`src/rtl/fpu_pkg.sv`:
```
// Shared types and constants for the FP32 multiplier round/pack stage.
// Holds the operand class encoding, the exception flag bit positions and the S1 register layout.
package fpu_pkg;

    typedef enum logic [1:0] {
        NORM = 2'd0,
        ZERO = 2'd1,
        INF  = 2'd2,
        NAN  = 2'd3
    } class_e;

    localparam int FLG_NV = 4;
    localparam int FLG_DZ = 3;
    localparam int FLG_OF = 2;
    localparam int FLG_UF = 1;
    localparam int FLG_NX = 0;

    localparam int          BIAS    = 127;
    localparam int          EXP_MAX = 255;
    localparam logic [31:0] QNAN    = 32'h7FC0_0000;

    // Exponent is kept outside this struct because its width follows the EXP_W parameter.
    typedef struct packed {
        logic        sign;
        class_e      cls;
        logic [22:0] sig;
        logic        guard;
        logic        sticky;
    } s1_t;

endpackage

```
`src/rtl/fpu_round_rne.sv`:
```
// Round-to-nearest-even increment of a 23-bit fraction.
// Latency: combinational. Backpressure: none (pure function of inputs).
module fpu_round_rne (
    input  logic [22:0] sig,
    input  logic        guard,
    input  logic        sticky,
    output logic [22:0] sig_rnd,
    output logic        carry,
    output logic        inexact
);

    logic        w_inc;
    logic [23:0] w_sum;

    // Ties go up only when the kept LSB is odd.
    assign w_inc   = guard & (sticky | sig[0]);
    assign w_sum   = {1'b0, sig} + {23'd0, w_inc};
    assign sig_rnd = w_sum[22:0];
    assign carry   = w_sum[23];
    assign inexact = guard | sticky;

endmodule

```
`src/rtl/fpu_mul_round_pack.sv`:
```
// FP32 multiplier back end: normalise (S1), round-to-nearest-even, range check and pack (S2).
// Latency 2 cycles, full throughput; in_ready drops only when both stages hold data and out_ready=0.
// Optional sticky flag accumulator (flags_clr/flags_acc) built when FPU_MUL_FLAG_ACCUM_EN is defined.
module fpu_mul_round_pack
    import fpu_pkg::*;
#(
    parameter int EXP_W = 10
) (
    input  logic             clk,
    input  logic             rst_n,
`ifdef FPU_MUL_FLAG_ACCUM_EN
    input  logic             flags_clr,
    output logic [4:0]       flags_acc,
`endif
    input  logic             in_valid,
    output logic             in_ready,
    input  logic             in_sign,
    input  logic [EXP_W-1:0] in_exp,
    input  logic [47:0]      in_mant,
    input  logic [1:0]       in_class,
    output logic             out_valid,
    input  logic             out_ready,
    output logic [31:0]      out_result,
    output logic [4:0]       out_flags
);

    localparam logic signed [EXP_W:0] W_EXP_MAX = (EXP_W+1)'(EXP_MAX);
    localparam logic signed [EXP_W:0] W_ZERO    = '0;
    localparam logic signed [EXP_W:0] W_ONE     = (EXP_W+1)'(1);

    logic                r_s1_vld;
    s1_t                 r_s1;
    logic signed [EXP_W:0] r_s1_exp;
    logic                r_s2_vld;
    logic [31:0]         r_result;
    logic [4:0]          r_flags;

    logic                w_s1_en;
    logic                w_s2_en;
    logic signed [EXP_W:0] w_exp_ext;
    logic signed [EXP_W:0] w_s1_exp_d;
    s1_t                 w_s1_d;
    logic [22:0]         w_sig_rnd;
    logic                w_carry;
    logic                w_inexact;
    logic signed [EXP_W:0] w_carry_ext;
    logic signed [EXP_W:0] w_e_rnd;
    logic [31:0]         w_res;
    logic [4:0]          w_flg;

    assign w_s2_en  = ~r_s2_vld | out_ready;
    assign w_s1_en  = ~r_s1_vld | w_s2_en;
    assign in_ready = w_s1_en;

    // S1: leading one sits at bit 47 or 46; a bit-47 product carries one extra exponent step.
    assign w_exp_ext  = $signed({in_exp[EXP_W-1], in_exp});
    assign w_s1_exp_d = in_mant[47] ? (w_exp_ext + W_ONE) : w_exp_ext;

    always_comb begin
        w_s1_d        = '0;
        w_s1_d.sign   = in_sign;
        w_s1_d.cls    = class_e'(in_class);
        if (in_mant[47]) begin
            w_s1_d.sig    = in_mant[46:24];
            w_s1_d.guard  = in_mant[23];
            w_s1_d.sticky = |in_mant[22:0];
        end else begin
            w_s1_d.sig    = in_mant[45:23];
            w_s1_d.guard  = in_mant[22];
            w_s1_d.sticky = |in_mant[21:0];
        end
    end

    fpu_round_rne u_round (
        .sig     (r_s1.sig),
        .guard   (r_s1.guard),
        .sticky  (r_s1.sticky),
        .sig_rnd (w_sig_rnd),
        .carry   (w_carry),
        .inexact (w_inexact)
    );

    // One spare exponent bit guarantees the +1/+1 steps never wrap.
    assign w_carry_ext = $signed({{EXP_W{1'b0}}, w_carry});
    assign w_e_rnd     = r_s1_exp + w_carry_ext;

    always_comb begin
        w_res = '0;
        w_flg = '0;
        case (r_s1.cls)
            NORM: begin
                if (w_e_rnd >= W_EXP_MAX) begin
                    w_res         = {r_s1.sign, 8'hFF, 23'd0};
                    w_flg[FLG_OF] = 1'b1;
                    w_flg[FLG_NX] = 1'b1;
                end else if (w_e_rnd <= W_ZERO) begin
                    w_res         = {r_s1.sign, 31'd0};
                    w_flg[FLG_UF] = 1'b1;
                    w_flg[FLG_NX] = 1'b1;
                end else begin
                    w_res         = {r_s1.sign, w_e_rnd[7:0], w_sig_rnd};
                    w_flg[FLG_NX] = w_inexact;
                end
            end
            ZERO: w_res = {r_s1.sign, 31'd0};
            INF:  w_res = {r_s1.sign, 8'hFF, 23'd0};
            NAN: begin
                w_res         = QNAN;
                w_flg[FLG_NV] = 1'b1;
            end
            default: w_res = '0;
        endcase
    end

    always_ff @(posedge clk or negedge rst_n) begin
        if (!rst_n) begin
            r_s1_vld <= 1'b0;
            r_s1     <= '0;
            r_s1_exp <= '0;
            r_s2_vld <= 1'b0;
            r_result <= '0;
            r_flags  <= '0;
        end else begin
            if (w_s1_en) begin
                r_s1_vld <= in_valid;
                if (in_valid) begin
                    r_s1     <= w_s1_d;
                    r_s1_exp <= w_s1_exp_d;
                end
            end
            if (w_s2_en) begin
                r_s2_vld <= r_s1_vld;
                if (r_s1_vld) begin
                    r_result <= w_res;
                    r_flags  <= w_flg;
                end
            end
        end
    end

    assign out_valid  = r_s2_vld;
    assign out_result = r_result;
    assign out_flags  = r_flags;

`ifdef FPU_MUL_FLAG_ACCUM_EN
    logic [4:0] r_flags_acc;
    logic       w_out_hs;

    assign w_out_hs = r_s2_vld & out_ready;

    // Clear wins over history but not over the flags handed off in the same cycle.
    always_ff @(posedge clk or negedge rst_n) begin
        if (!rst_n) begin
            r_flags_acc <= '0;
        end else if (flags_clr) begin
            r_flags_acc <= w_out_hs ? r_flags : 5'd0;
        end else if (w_out_hs) begin
            r_flags_acc <= r_flags_acc | r_flags;
        end
    end

    assign flags_acc = r_flags_acc;
`endif

endmodule

```
`config.mk`:
```
export PLATFORM = asap7
export DESIGN_NAME = fpu_mul_round_pack
export DESIGN_NICKNAME = d
export VERILOG_FILES = /design/src/rtl/fpu_pkg.sv /design/src/rtl/fpu_round_rne.sv /design/src/rtl/fpu_mul_round_pack.sv
export SDC_FILE = /design/constraint.sdc
export NUM_CORES = 1
export LEC_CHECK = 0
export BUFFER_PORTS_ARGS = -buffer_cell BUFx2_ASAP7_75t_R
export CAP_MARGIN = 20
export CORE_ASPECT_RATIO = 0.75
export CORE_MARGIN = 3
export CORE_UTILIZATION = 57
export CORNER = BC
export CTS_BUF_LIST = BUFx16f_ASAP7_75t_R
export DETAILED_ROUTE_END_ITERATION = 6
export PLACE_DENSITY = 0.84
export SLEW_MARGIN = 15
export SYNTH_ARGS = -nofsm -noshare
export SYNTH_HDL_FRONTEND = slang
export SYNTH_HIERARCHICAL = 1
export SYNTH_MINIMUM_KEEP_SIZE = 0
export SYNTH_SLANG_ARGS = --single-unit
export TNS_END_PERCENT = 5
```
`constraint.sdc`:
```
# times in ps, capacitances in fF
create_clock -name clk -period 450 [get_ports clk]
set_clock_uncertainty 15 [all_clocks]
set_input_delay 45 -clock clk [delete_from_list [all_inputs] [get_ports clk]]
set_output_delay 45 -clock clk [all_outputs]
set_load 1 [all_outputs]
```
-- Yosys cells after proc, flatten, opt, wreduce, memory -nomap -nowiden
Cells that the tools add are included.
- muxes and demuxes: 12
- $add $sub $neg: 3
- eq/ne operators: 3
- $lt $le $gt $ge: 2
- bitwise gates (word level): 7
- reductions and logical operators: 5
- operator list (operator ; number):
    32-bit case mux with 4 select lines ; 1
    31-bit 2-to-1 mux ; 2
    25-bit 2-to-1 mux ; 1
    23-bit by 1-bit adder with 24-bit output ; 1
    23-bit OR reduction ; 1
    22-bit OR reduction ; 1
    10-bit by 2-bit adder with 11-bit output (second input constant) ; 1
    11-bit by 2-bit adder with 11-bit output ; 1
    11-bit by 9-bit greater-or-equal comparator with 1-bit output (second input constant) ; 1
    11-bit by 1-bit less-or-equal comparator with 1-bit output (second input constant) ; 1
    11-bit 2-to-1 mux ; 1
    1-bit 2-to-1 mux ; 6
    2-bit equality test (second input constant) ; 2
    1-bit bitwise OR ; 4
    2-bit AND reduction ; 2
    3-bit 2-to-1 mux ; 1
    2-bit by 1-bit equality test with 1-bit output (second input constant) ; 1
    2-bit zero test ; 1
    1-bit NOT ; 2
    1-bit AND ; 1
- word-level logic and storage cells: 42
- input bits: 65
- output and inout port bits: 39
- bits in registers: 77

-- Longest topological paths before layout
Gate-level depths: netlist (run 1).
- depth in word-level cells: 8
- mapped depth: 12
- depth with buffers taken out: 11

-- Hierarchy
The synthesis (run 1) kept the hierarchy.
- modules (own cells, without submodules) (module ; seq. area each (µm²) ; area each (µm²) ; cells an instance ; instances):
    fpu_mul_round_pack ; 29.189 ; 60.420 ; 420 ; 1
    fpu_round_rne ; 0.000 ; 7.582 ; 59 ; 1

-- Least setup slack after synthesis (run 1)
No wires, ideal clock.
- path type: register to register
- start point: reg r_s1[12] in the netlist's numbering
- end point: reg r_result[21] (netlist: out_result[21])
- slack: 117.2 ps
- library setup time: 14.7 ps
- clock period less this slack: 332.8 ps
- buffers on the path: 1
- data arrival time: 303.1 ps
- stages on the path, launching flop included: 13
- path through: DFFASRHQNx1 -> INVx1 -> AND2x2 -> AND3x1 -> AND4x1 -> AND4x1 -> INVx1 -> OR4x2 -> OR4x1 -> AOI21x1 -> AND3x4 -> BUFx6f -> AO22x2
- cells in the longest elaborated chain, start to end: 6
- elaborated cells on any way between the ends: 7
- ends and longest elaborated chain (element ; line ; RTL):
    start, declared ; fpu_mul_round_pack.sv:32 ; s1_t r_s1;
    start signal, assigned ; fpu_mul_round_pack.sv:127 ; r_s1 <= w_s1_d;
    23-bit by 1-bit adder with 24-bit output (*) ; fpu_round_rne.sv:17 ; assign w_sum = {1'b0, sig} + {23'd0, w_inc};
    via w_carry ; fpu_mul_round_pack.sv:44 ; logic w_carry;
    11-bit by 2-bit adder with 11-bit output (*) ; fpu_mul_round_pack.sv:85 ; assign w_e_rnd = r_s1_exp + w_carry_ext;
    11-bit by 1-bit less-or-equal comparator with 1-bit output ; fpu_mul_round_pack.sv:96 ; end else if (w_e_rnd <= W_ZERO) begin
    31-bit 2-to-1 mux ; fpu_mul_round_pack.sv:96 ;
    31-bit 2-to-1 mux (*) ; fpu_mul_round_pack.sv:92 ; if (w_e_rnd >= W_EXP_MAX) begin
    32-bit case mux with 4 select lines (*) ; fpu_mul_round_pack.sv:90 ; case (r_s1.cls)
    end signal, assigned ; fpu_mul_round_pack.sv:134 ; r_result <= w_res;
    end, declared ; fpu_mul_round_pack.sv:35 ; logic [31:0] r_result;
Mark *: on every way through the listed nets, which the timed path passes. The rest lies on a longest branch.
A chain may end at the register's enable or synchronous reset.

-- Worst setup path after layout (run 1)
- start point: reg r_s1[12] in the netlist's numbering
- end point: reg r_result[0] (netlist: out_result[0])
Same word-level chain as after synthesis.

==> results of run 1 <==
==> power groups by stage <==
stage	sequential, mW	clock (mW)	combinational [mW]
floorplan	0.276	0	0.170
global placement	0.284	0	0.208
detailed placement	0.285	0	0.211
CTS	0.282	0.303	0.212
global route	0.284	0.311	0.222
finish	0.282	0.302	0.211
==> logic make-up after synthesis <==
group | count (synthesis) | synth area share [%]
AOI/OAI and AO/OA | 120 | 20.4
buffers and inverters | 108 | 8.51
and+or+nand+nor | 137 | 19.7
other | 2 | 0.129
xor gates and xnor gates | 35 | 8.32
DFF | 77 | 42.9
==> final cells by class <==
class | count | area [µm²] | area share (%)
tie | 78 | 3.41 | 4.15
clock buffer | 9 | 2.89 | 3.51
multi-input combinational | 292 | 32.9 | 40.1
tap | 68 | 1.98 | 2.41
sequential | 77 | 29.2 | 35.5
timing repair buffer | 105 | 7.70 | 9.37
inverter | 82 | 3.59 | 4.36
clock inverter | 7 | 0.510 | 0.621
==> flip-flops by register name, summed over array words and instances, names as in the netlist <==
name	flops
out_flags	4
r_s1_exp	11
r_s1_vld	1
r_s1	28
out_result	32
out_valid	1
==> cell usage after synthesis (all sizes together), types with 16 or more instances <==
master	instances	share of area, %
AOI21	20	3.4
AND4	18	2.7
AND3	16	2.2
AO21	23	3.0
INV	82	5.3
OA21	24	3.6
AO22	22	4.7
BUF	26	3.2
XOR2	23	5.5
DFFASRHQN	77	43
NOR2	16	2.1
NAND2	40	5.1
==> per-stage QoR <==
stage | std cells | area, µm² | hold WS, ps
6_report | 718 | 82.2 | 3.24
4_1_cts | 718 | 82.2 | 1.68
2_1_floorplan | 555 | 71.3 | 13.1
3_3_place_gp | 702 | 78.8 | 23.2
3_5_place_dp | 702 | 78.8 | 23.6
5_1_grt | 718 | 82.2 | 1.26
==> how the worst min path moves through the flow <==
stage                          endpoint                startpoint  cells after the start  slack (ps)
2_1_floorplan  out_flags[0]$_DFFE_PN0P_                     rst_n                      0          13
3_3_place_gp   out_flags[2]$_DFFE_PN0P_  out_flags[2]$_DFFE_PN0P_                      1          23
3_5_place_dp   out_flags[1]$_DFFE_PN0P_  out_flags[1]$_DFFE_PN0P_                      1          24
4_1_cts           out_valid$_DFFE_PN0P_                 out_ready                      2           2
5_1_grt           out_valid$_DFFE_PN0P_                 out_ready                      2           1
6_report          out_valid$_DFFE_PN0P_                 out_ready                      2           3
==> routing by layer <==
| layer | share of wire (%) | wire [µm] |
|---|---|---|
| M2 | 33 | 498 |
| M5 | 4.5 | 67 |
| M7 | 0 | 0 |
| M4 | 22 | 328 |
| M3 | 40 | 594 |
| M6 | 0 | 0 |
==> insert_results.sql, run 1 <==
INSERT INTO impl_metrics (metric_group, metric, value, unit) VALUES
('cts', 'cts_inserted_buffers', '9', ''),
('drt', 'route.detailed.wl_per_inst', '2.07', 'µm'),
('floorplan', 'floorplan.initialDensity', '58.9', '%'),
('final_layout', 'layout.filler_cells', '556', ''),
('final_layout', 'antenna_diode_count', '0', ''),
('cts', 'clock_latency', '37', 'ps'),
('final_layout', 'utilization', '71.2', '%'),
('critical_path', 'critical_path.max_stage_delay', '45', 'ps'),
('synth', 'total_of_flip_flops_plus_latches_after_synthesis', '77', ''),
('run', 'drv_cap', '0', ''),
('placed_design', 'finalWeightedCongestion', '0.541', ''),
('sta', 'final_cycle_utilization_of_the_critical_path', '78.6', '%'),
('cts', 'clockRootBuffer', 'BUFx16f_ASAP7_75t_R', ''),
('sta', 'totalNegativeSetupSlack', '0', 'ps'),
('sta', 'final.setup.worst_slack', '96.2', 'ps'),
('drt', 'detailroute.via_count', '4871', ''),
('sta', 'timing.final.hold_violations', '0', ''),
('floorplan', 'floorplan.die.width', '18.6', 'µm'),
('critical_path', 'timing.critical_path.arrival', '360', 'ps'),
('sta', 'max_slew_margin', '44.7', '%'),
('global_route', 'grt_util_all_layers', '6.20', '%'),
('synth', 'ys.warnings.count', '33', ''),
('final_layout', 'layout-drive-gt1-share', '36.0', '%'),
('final_layout', 'area.growth.synth_to_final', '20.9', '%'),
('drt', 'drt_pre_antenna_iters', '2', ''),
('sta', 'tightestPinTransition', '177', 'ps'),
('floorplan', 'placementRows', '34', ''),
('synth', 'synth-main-ff-cell', 'DFFASRHQNx1_ASAP7_75t_R', ''),
('synth', 'synth.distinct_cells', '35', ''),
('status', 'run_status', 'finished clean', ''),
('cts', 'post_cts.repair.setup_buffers', '0', ''),
('sta', 'timing.fmax', '2830', 'MHz'),
('synth', 'async_flop_share', '100', '%'),
('global_route', 'grt_first_pass_wirelength', '2.30', 'mm'),
('global_route', 'globalRoutem4Util', '5.37', '%'),
('global_route', 'global_route.peak_usage_layer', 'M2', ''),
('power_and_ir_drop', 'report.power.total', '0.795', 'mW'),
('global_route', 'grt_max_degree', '54', ''),
('drt', 'postRouteWirelength', '1.49', 'mm'),
('critical_path', 'worst_r2r_startpoint', 'r_s1[12]$_DFFE_PN0P_', ''),
('critical_path', 'timing.setup.critical_path_class', 'reg2reg', ''),
('min_path', 'min_path_type', 'in2reg', ''),
('cts', 'holdBufCountCts', '0', ''),
('drt', 'route.antenna.remaining_nets', '0', ''),
('critical_path', 'critical_path_required_time', '457', 'ps'),
('placed_design', 'detailed_place_hpwl', '1.23', 'mm'),
('global_route', 'globalRoute.totalOverflow', '0', ''),
('synth', 'synth-seq-area-share', '42.9', '%'),
('critical_path', 'worstSetupEndpoint', 'out_result[0]$_DFFE_PN0P_', ''),
('sta', 'unrepaired_setup_endpoints_after_global_routing', 'false', ''),
('global_route', 'gr_m2_demand_resource', '13.4', '%'),
('critical_path', 'critPathTopFamily', 'simple AND/OR/NAND/NOR gates', ''),
('final_layout', 'most_common_cell_after_layout_fill_and_taps_aside', 'BUFx2_ASAP7_75t_R', ''),
('drt', 'drc_errors', '0', ''),
('synth', 'syn_area_per_cell', '0.142', 'µm²'),
('power_and_ir_drop', 'pwr-share-clk', '38.0', '%'),
('critical_path', 'crit-reg2reg-capture', 'out_result[0]$_DFFE_PN0P_', ''),
('power_and_ir_drop', 'cellInternalPower', '0.542', 'mW'),
('power_and_ir_drop', 'cellLeakagePower', '43.2', 'nW'),
('critical_path', 'cp-startpoint', 'r_s1[12]$_DFFE_PN0P_', ''),
('cts', 'numClockSinks', '77', ''),
('critical_path', 'worst_setup_path_start_kind', 'register', ''),
('cts', 'ctsResizeCount', '0', ''),
('power_and_ir_drop', 'seqPwrFrac', '35.5', '%'),
('critical_path', 'critPathMaxFanout', '23', ''),
('placed_design', 'port_buffers', '102', ''),
('sta', 'finalMaxSlewViolations', '0', ''),
('critical_path', 'slowest_stage', 'DFFASRHQNx1_ASAP7_75t_R', ''),
('critical_path', 'worstSetupEndpointType', 'register', ''),
('critical_path', 'buffers_and_inverters_on_the_worst_path', '2', ''),
('cts', 'clock_tree.buffer_depth', '2', '');
(Power assumes the default switching activity.)
==> run 2: changes to the inputs <==
- ABC_AREA: not set -> 1
- CORE_UTILIZATION: 57 -> 52
- PLACE_DENSITY: 0.84 -> 0.8
- clock period: 450 -> 290 ps (I/O delays scaled with it)
==> insert_results.sql, run 2 <==
INSERT INTO impl_metrics (metric_group, metric, value, unit) VALUES
('placed_design', 'finalWeightedCongestion', '0.539', ''),
('critical_path', 'critical_path_required_time', '295', 'ps'),
('drt', 'postRouteWirelength', '1.70', 'mm'),
('floorplan', 'die_footprint', '325', 'µm²'),
('critical_path', 'critical_path.max_stage_delay', '46', 'ps'),
('drt', 'route.detailed.wl_per_inst', '1.84', 'µm'),
('floorplan', 'floorplan.initialDensity', '54.2', '%'),
('power_and_ir_drop', 'power-per-cell-area', '13400', 'nW/µm²'),
('synth', 'synth-main-ff-cell', 'DFFASRHQNx1_ASAP7_75t_R', ''),
('final_layout', 'most_common_cell_after_layout_fill_and_taps_aside', 'INVx1_ASAP7_75t_R', ''),
('min_path', 'min_path_type', 'in2reg', ''),
('synth', 'total_of_flip_flops_plus_latches_after_synthesis', '77', ''),
('synth', 'synth_comb_area_leader', 'simple AND/OR/NAND/NOR gates', ''),
('run', 'drv_cap', '0', ''),
('final_layout', 'layout.filler_cells', '699', ''),
('drt', 'detail_route.iter0.violations', '113', ''),
('status', 'run_status', 'finished, violations left', ''),
('cts', 'numClockSinks', '77', ''),
('sta', 'final.setup.worst_slack', '-38.9', 'ps'),
('synth', 'synth.cell_area', '74.8', 'µm²'),
('critical_path', 'timing.critical_path.arrival', '334', 'ps'),
('floorplan', 'core-area', '138', 'µm²'),
('sta', 'tightestPinTransition', '139', 'ps'),
('floorplan', 'floorplan.die.width', '19.9', 'µm'),
('synth', 'post_synthesis_simple_gate_area_fraction', '27.2', '%'),
('power_and_ir_drop', 'cellLeakagePower', '52.6', 'nW'),
('floorplan', 'boundaryPins', '104', ''),
('critical_path', 'critical_path.cell_chain', 'INVx2 > NAND2x2 > NOR2x2 > NAND2x2 > NOR3x2 > AND3x2 > INVx2 > NOR2x2 > NAND2x2 > BUFx3 > AOI21x1 > NAND2x1 > NOR2x1 > NAND2x1 > NOR2x1 > AOI21x1 > NAND2x2 > BUFx6f > OAI22x1', ''),
('synth', 'synthXorXnorAreaFrac', '4.73', '%'),
('final_layout', 'area.growth.synth_to_final', '31.1', '%'),
('floorplan', 'placementRows', '37', ''),
('sta', 'max_slew_margin', '56.6', '%'),
('final_layout', 'largest_register_ffs', '32', ''),
('placed_design', 'dpl_cell_area', '93.7', 'µm²'),
('synth', 'yosys-top-cells-area', 'DFFASRHQNx1_ASAP7_75t_R, NOR2x1_ASAP7_75t_R, AO21x1_ASAP7_75t_R', ''),
('cts', 'clockRootBuffer', 'BUFx16f_ASAP7_75t_R', ''),
('sta', 'fin_worst_hold_slack', '2.23', 'ps'),
('global_route', 'globalRoute.totalOverflow', '0', ''),
('placed_design', 'port_buffers', '102', ''),
('synth', 'async_flop_share', '100', '%'),
('final_layout', 'antenna_diode_count', '0', ''),
('critical_path', 'buffers_and_inverters_on_the_worst_path', '4', ''),
('sta', 'timing.fmax', '3040', 'MHz'),
('synth', 'most_common_cell_in_the_netlist', 'INVx1_ASAP7_75t_R', ''),
('drt', 'drt_pre_antenna_iters', '4', ''),
('critical_path', 'worst_setup_path_start_kind', 'register', ''),
('min_path', 'hold_path_startpoint', 'in_mant[26]', ''),
('critical_path', 'critPathMaxFanout', '6', ''),
('drt', 'detailroute.via_count', '5652', ''),
('synth', 'post-synth-top-area-cell', 'DFFASRHQNx1_ASAP7_75t_R', ''),
('synth', 'netlist_instances', '585', ''),
('placed_design', 'preCtsSetupSlack', '-34.2', 'ps'),
('global_route', 'first_global_vias', '5307', ''),
('status', 'failed_checks', 'negative setup slack', ''),
('critical_path', 'worst_r2r_startpoint', 'r_s1[7]$_DFFE_PN0P_', ''),
('sta', 'final_cycle_utilization_of_the_critical_path', '113', '%'),
('critical_path', 'crit_path_frequent_cell', 'NAND2x2_ASAP7_75t_R', ''),
('cts', 'clock_tree.buffer_depth', '2', ''),
('cts', 'clock_latency', '38', 'ps'),
('sta', 'finalMaxSlewViolations', '0', ''),
('sta', 'unrepaired_setup_endpoints_after_global_routing', 'true', ''),
('sta', 'final.min_clock_period', '329', 'ps'),
('final_layout', 'commonest_cells_after_routing_fill_and_taps_aside', 'INVx1_ASAP7_75t_R, BUFx2_ASAP7_75t_R, DFFASRHQNx1_ASAP7_75t_R, TIEHIx1_ASAP7_75t_R, BUFx3_ASAP7_75t_R', ''),
('final_layout', 'layout-drive-gt1-share', '35.6', '%'),
('power_and_ir_drop', 'report.power.total', '1.31', 'mW'),
('cts', 'cts_inserted_buffers', '9', ''),
('synth', 'synthTopCellsByCount', 'INVx1_ASAP7_75t_R, DFFASRHQNx1_ASAP7_75t_R, NOR2x1_ASAP7_75t_R', ''),
('cts', 'htree_num_levels', '3', ''),
('synth', 'synth-seq-area-share', '39.0', '%'),
('placed_design', 'detailed_place_hpwl', '1.39', 'mm'),
('sta', 'timing.final.hold_violations', '0', ''),
('global_route', 'grt_max_degree', '78', ''),
('drt', 'drc_errors', '0', ''),
('synth', 'synthAdderAreaFrac', '0', '%'),
('synth', 'synth-compound-area-share', '19.0', '%'),
('critical_path', 'worstSetupEndpointType', 'register', ''),
('global_route', 'grt_util_all_layers', '6.32', '%'),
('sta', 'finalSetupViolCount', '34', ''),
('critical_path', 'slowest_stage', 'DFFASRHQNx1_ASAP7_75t_R', ''),
('floorplan', 'die_y', '16.4', 'µm'),
('critical_path', 'critPathTopFamily', 'simple AND/OR/NAND/NOR gates', ''),
('cts', 'clock_transition_at_path_regs', '9', 'ps'),
('critical_path', 'cp-startpoint', 'r_s1[7]$_DFFE_PN0P_', ''),
('drt', 'vias_per_cell', '6.09', ''),
('power_and_ir_drop', 'ir_drop', '5.45', 'mV'),
('critical_path', 'timing.setup.critical_path_class', 'reg2reg', ''),
('synth', 'post-synth-top-area-fraction', '39.0', '%'),
('drt', 'route.antenna.remaining_nets', '0', ''),
('synth', 'ys.warnings.count', '33', ''),
('synth', 'synth.distinct_cells', '35', ''),
('final_layout', 'final_area', '98.1', 'µm²'),
('synth', 'syn_area_per_cell', '0.128', 'µm²'),
('global_route', 'grt_first_pass_wirelength', '2.67', 'mm'),
('final_layout', 'number_of_nets_in_the_layout', '914', ''),
('cts', 'cts_tree', 'built', '');
## run 2: cell types whose count changed after synthesis, sizes merged, moves of 9 or more
cell and change:
NOR2 +66, INV +44, AO21 +41, AND2 +33, OAI22 +24, AO22 -21, AND4 -16, OA21 -16
NAND3 +13, OA211 -13, OR3 -11, OR2 -10, NAND2 +9
## run 2: worst min-delay path, stage by stage
cell and delay [ps]:
BUFx2_ASAP7_75t_R 11, AO21x1_ASAP7_75t_R 13, AO21x1_ASAP7_75t_R 13
## run 2: cell type report
type                            count  area (µm²)  area share, %
Clock inverter                      7       0.335          0.342
Multi-Input combinational cell    360        38.4           39.1
Tie cell                           78        3.41           3.48
Inverter                          126        5.63           5.73
Sequential cell                    77        29.2           29.7
Timing Repair Buffer              197        16.1           16.4
Tap cell                           74        2.16           2.20
Clock buffer                        9        2.89           2.94
## run 2: cells by family (layout without fill, tap and decap cells)
kind of cell / Yosys count / after routing
flip-flops: 77 / 77
AO/OA/AOI/OAI: 131 / 131
buffers and inverters: 146 / 339
XOR/XNOR: 22 / 22
other: 2 / 78
AND/OR/NAND/NOR: 207 / 207
## run 2: timing repair
action,4_1_cts,5_1_grt
gates cloned,0,2
hold buffers,9,0
resized for setup,6,6
setup endpoints to repair,34,34
endpoints found under the hold margin,26,0
pin swaps,2,3
setup buffers,0,1
## run 2: worst paths after layout
check                                             end  slack (ps)  cells past startpoint
min in group asynchronous  out_result[13]$_DFFE_PN0P_           7                      3
min                               r_s1[5]$_DFFE_PN0P_           2                      3
min reg2reg                out_result[10]$_DFFE_PN0P_          24                      1
max in group asynchronous        r_s1[25]$_DFFE_PN0P_         209                      3
max reg2reg                out_result[16]$_DFFE_PN0P_         -39                     19
max                        out_result[16]$_DFFE_PN0P_         -39                     19
## run 2: routing by layer
metal / up-vias / global-route usage (%) / wire [µm]
M1: 2264 / - / -
M2: 3016 / 13.8 / 633
M3: 324 / 10.4 / 691
M4: 48 / 5.02 / 311
M5: 0 / 2.11 / 67
M6: 0 / 0 / 0
M7: - / 0 / 0
## run 2: report_power, final
| group | switching [mW] | leakage (nW) | internal (mW) | total (mW) |
|---|---|---|---|---|
| Clock | 0.163 | 3.08 | 0.287 | 0.450 |
| Combinational | 0.237 | 40.9 | 0.220 | 0.457 |
| Sequential | 0.0381 | 8.61 | 0.369 | 0.407 |
| Total | 0.438 | 52.6 | 0.875 | 1.31 |
## run 2: per-stage QoR
| step | TNS [ps] | instances | utilization (%) |
|---|---|---|---|
| floorplan | -1979 | 661 | - |
| CTS | -961 | 925 | 70.8 |
| global placement | -789 | 900 | 67.9 |
| detailed placement | -1021 | 900 | 67.9 |
| global route | -1538 | 928 | 71.1 |
| finish | -1209 | 928 | 71.1 |
==> run 3: changes to the inputs <==
- ABC_AREA: 1 -> 0
- CELL_PAD_IN_SITES_DETAIL_PLACEMENT: not set -> 1
- CELL_PAD_IN_SITES_GLOBAL_PLACEMENT: not set -> 2
- CORE_UTILIZATION: 52 -> 34
==> insert_results.sql, run 3 (synthesis results as in run 1) <==
INSERT INTO impl_metrics (metric_group, metric, value, unit) VALUES
('drt', 'postRouteWirelength', '1.72', 'mm'),
('floorplan', 'core-area', '193', 'µm²'),
('drt', 'topRoutingLayerUsed', 'M5', ''),
('sta', 'final.min_clock_period', '314', 'ps'),
('sta', 'tightestPinTransition', '116', 'ps'),
('sta', 'final_cycle_utilization_of_the_critical_path', '108', '%'),
('global_route', 'first_global_vias', '4782', ''),
('power_and_ir_drop', 'cellLeakagePower', '48.9', 'nW'),
('cts', 'numClockSinks', '77', ''),
('sta', 'max_slew_margin', '63.7', '%'),
('sta', 'timing.fmax', '3190', 'MHz'),
('critical_path', 'critPathMaxFanout', '8', ''),
('power_and_ir_drop', 'netSwitchingFraction', '30.8', '%'),
('sta', 'finalMaxSlewViolations', '0', ''),
('sta', 'finalSetupViolCount', '34', ''),
('placed_design', 'dpl_cell_area', '84.5', 'µm²'),
('critical_path', 'worst_setup_path_start_kind', 'register', ''),
('critical_path', 'critical_path_required_time', '296', 'ps'),
('power_and_ir_drop', 'power-per-cell-area', '14400', 'nW/µm²'),
('floorplan', 'placementRows', '44', ''),
('final_layout', 'area.growth.synth_to_final', '30.7', '%'),
('power_and_ir_drop', 'ir_drop', '8.66', 'mV'),
('placed_design', 'port_buffers', '102', ''),
('floorplan', 'die_y', '18.2', 'µm'),
('power_and_ir_drop', 'report.power.total', '1.28', 'mW'),
('status', 'failed_checks', 'negative setup slack', ''),
('drt', 'drt_pre_antenna_iters', '4', ''),
('run', 'drv_cap', '0', ''),
('drt', 'detailroute.via_count', '4995', ''),
('placed_design', 'finalWeightedCongestion', '0.539', ''),
('cts', 'clockRootBuffer', 'BUFx16f_ASAP7_75t_R', ''),
('cts', 'cts_tree', 'built', ''),
('final_layout', 'layout-drive-gt1-share', '42.6', '%'),
('floorplan', 'die_footprint', '407', 'µm²'),
('global_route', 'grt_util_all_layers', '5.02', '%'),
('sta', 'fin_worst_hold_slack', '2.15', 'ps'),
('power_and_ir_drop', 'cellInternalPower', '0.884', 'mW'),
('floorplan', 'floorplan.die.width', '22.3', 'µm'),
('placed_design', 'detailed_place_hpwl', '1.44', 'mm'),
('floorplan', 'boundaryPins', '104', ''),
('cts', 'cts_inserted_buffers', '9', ''),
('global_route', 'globalRoute.totalOverflow', '0', ''),
('sta', 'final.setup.worst_slack', '-23.5', 'ps'),
('cts', 'clock_latency', '38', 'ps'),
('sta', 'timing.final.hold_violations', '0', ''),
('final_layout', 'utilization', '46.0', '%'),
('drt', 'detail_route.iter0.violations', '110', ''),
('placed_design', 'dp_cells', '777', ''),
('power_and_ir_drop', 'seqPwrFrac', '33.5', '%'),
('status', 'run_status', 'finished, violations left', ''),
('drt', 'route.antenna.remaining_nets', '0', ''),
('power_and_ir_drop', 'pwr-share-clk', '35.2', '%'),
('final_layout', 'commonest_cells_after_routing_fill_and_taps_aside', 'BUFx2_ASAP7_75t_R, INVx1_ASAP7_75t_R, DFFASRHQNx1_ASAP7_75t_R, TIEHIx1_ASAP7_75t_R, BUFx3_ASAP7_75t_R', ''),
('power_and_ir_drop', 'pwr-share-comb', '31.3', '%'),
('sta', 'totalNegativeSetupSlack', '-630', 'ps'),
('final_layout', 'largest_register_ffs', '32', ''),
('floorplan', 'floorplan.initialDensity', '35.2', '%'),
('placed_design', 'preCtsSetupSlack', '-19.2', 'ps'),
('min_path', 'min_path_type', 'in2reg', ''),
('final_layout', 'number_of_nets_in_the_layout', '778', ''),
('cts', 'clock_tree.buffer_depth', '2', ''),
('drt', 'vias_per_cell', '6.21', ''),
('drt', 'drc_errors', '0', ''),
('drt', 'route.detailed.wl_per_inst', '2.13', 'µm'),
('critical_path', 'timing.critical_path.arrival', '320', 'ps'),
('final_layout', 'antenna_diode_count', '0', ''),
('cts', 'clock_transition_at_path_regs', '8', 'ps'),
('drt', 'post_route_m2_wirelength', '730', 'µm'),
('critical_path', 'worstSetupEndpointType', 'register', ''),
('critical_path', 'timing.setup.critical_path_class', 'reg2reg', ''),
('final_layout', 'final_cell_count_no_fill', '804', ''),
('final_layout', 'final_area', '88.9', 'µm²'),
('global_route', 'grt_first_pass_wirelength', '2.63', 'mm'),
('sta', 'unrepaired_setup_endpoints_after_global_routing', 'true', ''),
('drt', 'detailroute.wirelength.m3', '646', 'µm'),
('cts', 'htree_num_levels', '3', ''),
('critical_path', 'reg2reg_slack', '-24', 'ps'),
('drt', 'm4RoutedLength', '256', 'µm'),
('final_layout', 'most_common_cell_after_layout_fill_and_taps_aside', 'BUFx2_ASAP7_75t_R', ''),
('power_and_ir_drop', 'net-switching-power', '0.394', 'mW'),
('global_route', 'grt_max_degree', '53', ''),
('final_layout', 'layout.filler_cells', '1289', '');
==> run 3: final timing paths <==
check | end | startpoint | cells after the start
min in group asynchronous | out_result[10]$_DFFE_PN0P_ | rst_n | 3
hold / removal | r_s1_exp[4]$_DFFE_PN0P_ | in_exp[4] | 4
max in group asynchronous | r_s1_vld$_DFFE_PN0P_ | rst_n | 3
setup reg to reg | out_result[29]$_DFFE_PN0P_ | r_s1[12]$_DFFE_PN0P_ | 12
hold reg to reg | out_flags[1]$_DFFE_PN0P_ | out_flags[1]$_DFFE_PN0P_ | 1
setup / recovery | out_result[29]$_DFFE_PN0P_ | r_s1[12]$_DFFE_PN0P_ | 12
==> run 3: repair_timing <==
item / in CTS / in global routing
hold buffers: 8 / 0
pin swaps: 1 / 10
setup endpoints to repair: 34 / 34
cloned: 0 / 1
endpoints found under the hold margin: 20 / 0
setup buffers: 0 / 4
gates resized for setup: 1 / 2
==> run 3: power by group through the flow <==
stage	Clock (mW)	Sequential (mW)	Combinational (mW)
final	0.449	0.428	0.401
after global placement	0	0.432	0.395
after global routing	0.466	0.431	0.424
after detailed placement	0	0.433	0.399
after floorplan	0	0.428	0.265
after CTS	0.452	0.429	0.402
==> run 3: layout make-up <==
cell class,instances,area (µm²),share of cell area (%)
timing repair buffer,172,13.7,15.4
clock inverter,5,0.277,0.312
tap,88,2.57,2.89
inverter,82,3.63,4.09
clock buffer,9,2.89,3.25
multi-input combinational,293,33.2,37.4
sequential,77,29.2,32.8
tie,78,3.41,3.84
==> run 3: critical path, cell delays in order, from the launching register on <==
cell                     delay (ps)
DFFASRHQNx1_ASAP7_75t_R          44
INVx2_ASAP7_75t_R                10
AND2x4_ASAP7_75t_R               15
AND3x1_ASAP7_75t_R               18
AND4x1_ASAP7_75t_R               21
AND4x1_ASAP7_75t_R               27
INVx2_ASAP7_75t_R                 7
OR4x2_ASAP7_75t_R                34
BUFx6f_ASAP7_75t_R               15
OAI21x1_ASAP7_75t_R              11
AOI21x1_ASAP7_75t_R              20
OA211x2_ASAP7_75t_R              41
AOI22x1_ASAP7_75t_R              15
==> run 3: routing by layer <==
layer  GRT usage, %  vias to the layer above
M1                -                     1984
M2             11.7                     2709
M3             7.67                      251
M4             3.71                       51
M5             1.90                        0
M6                0                        0
M7                0                        -
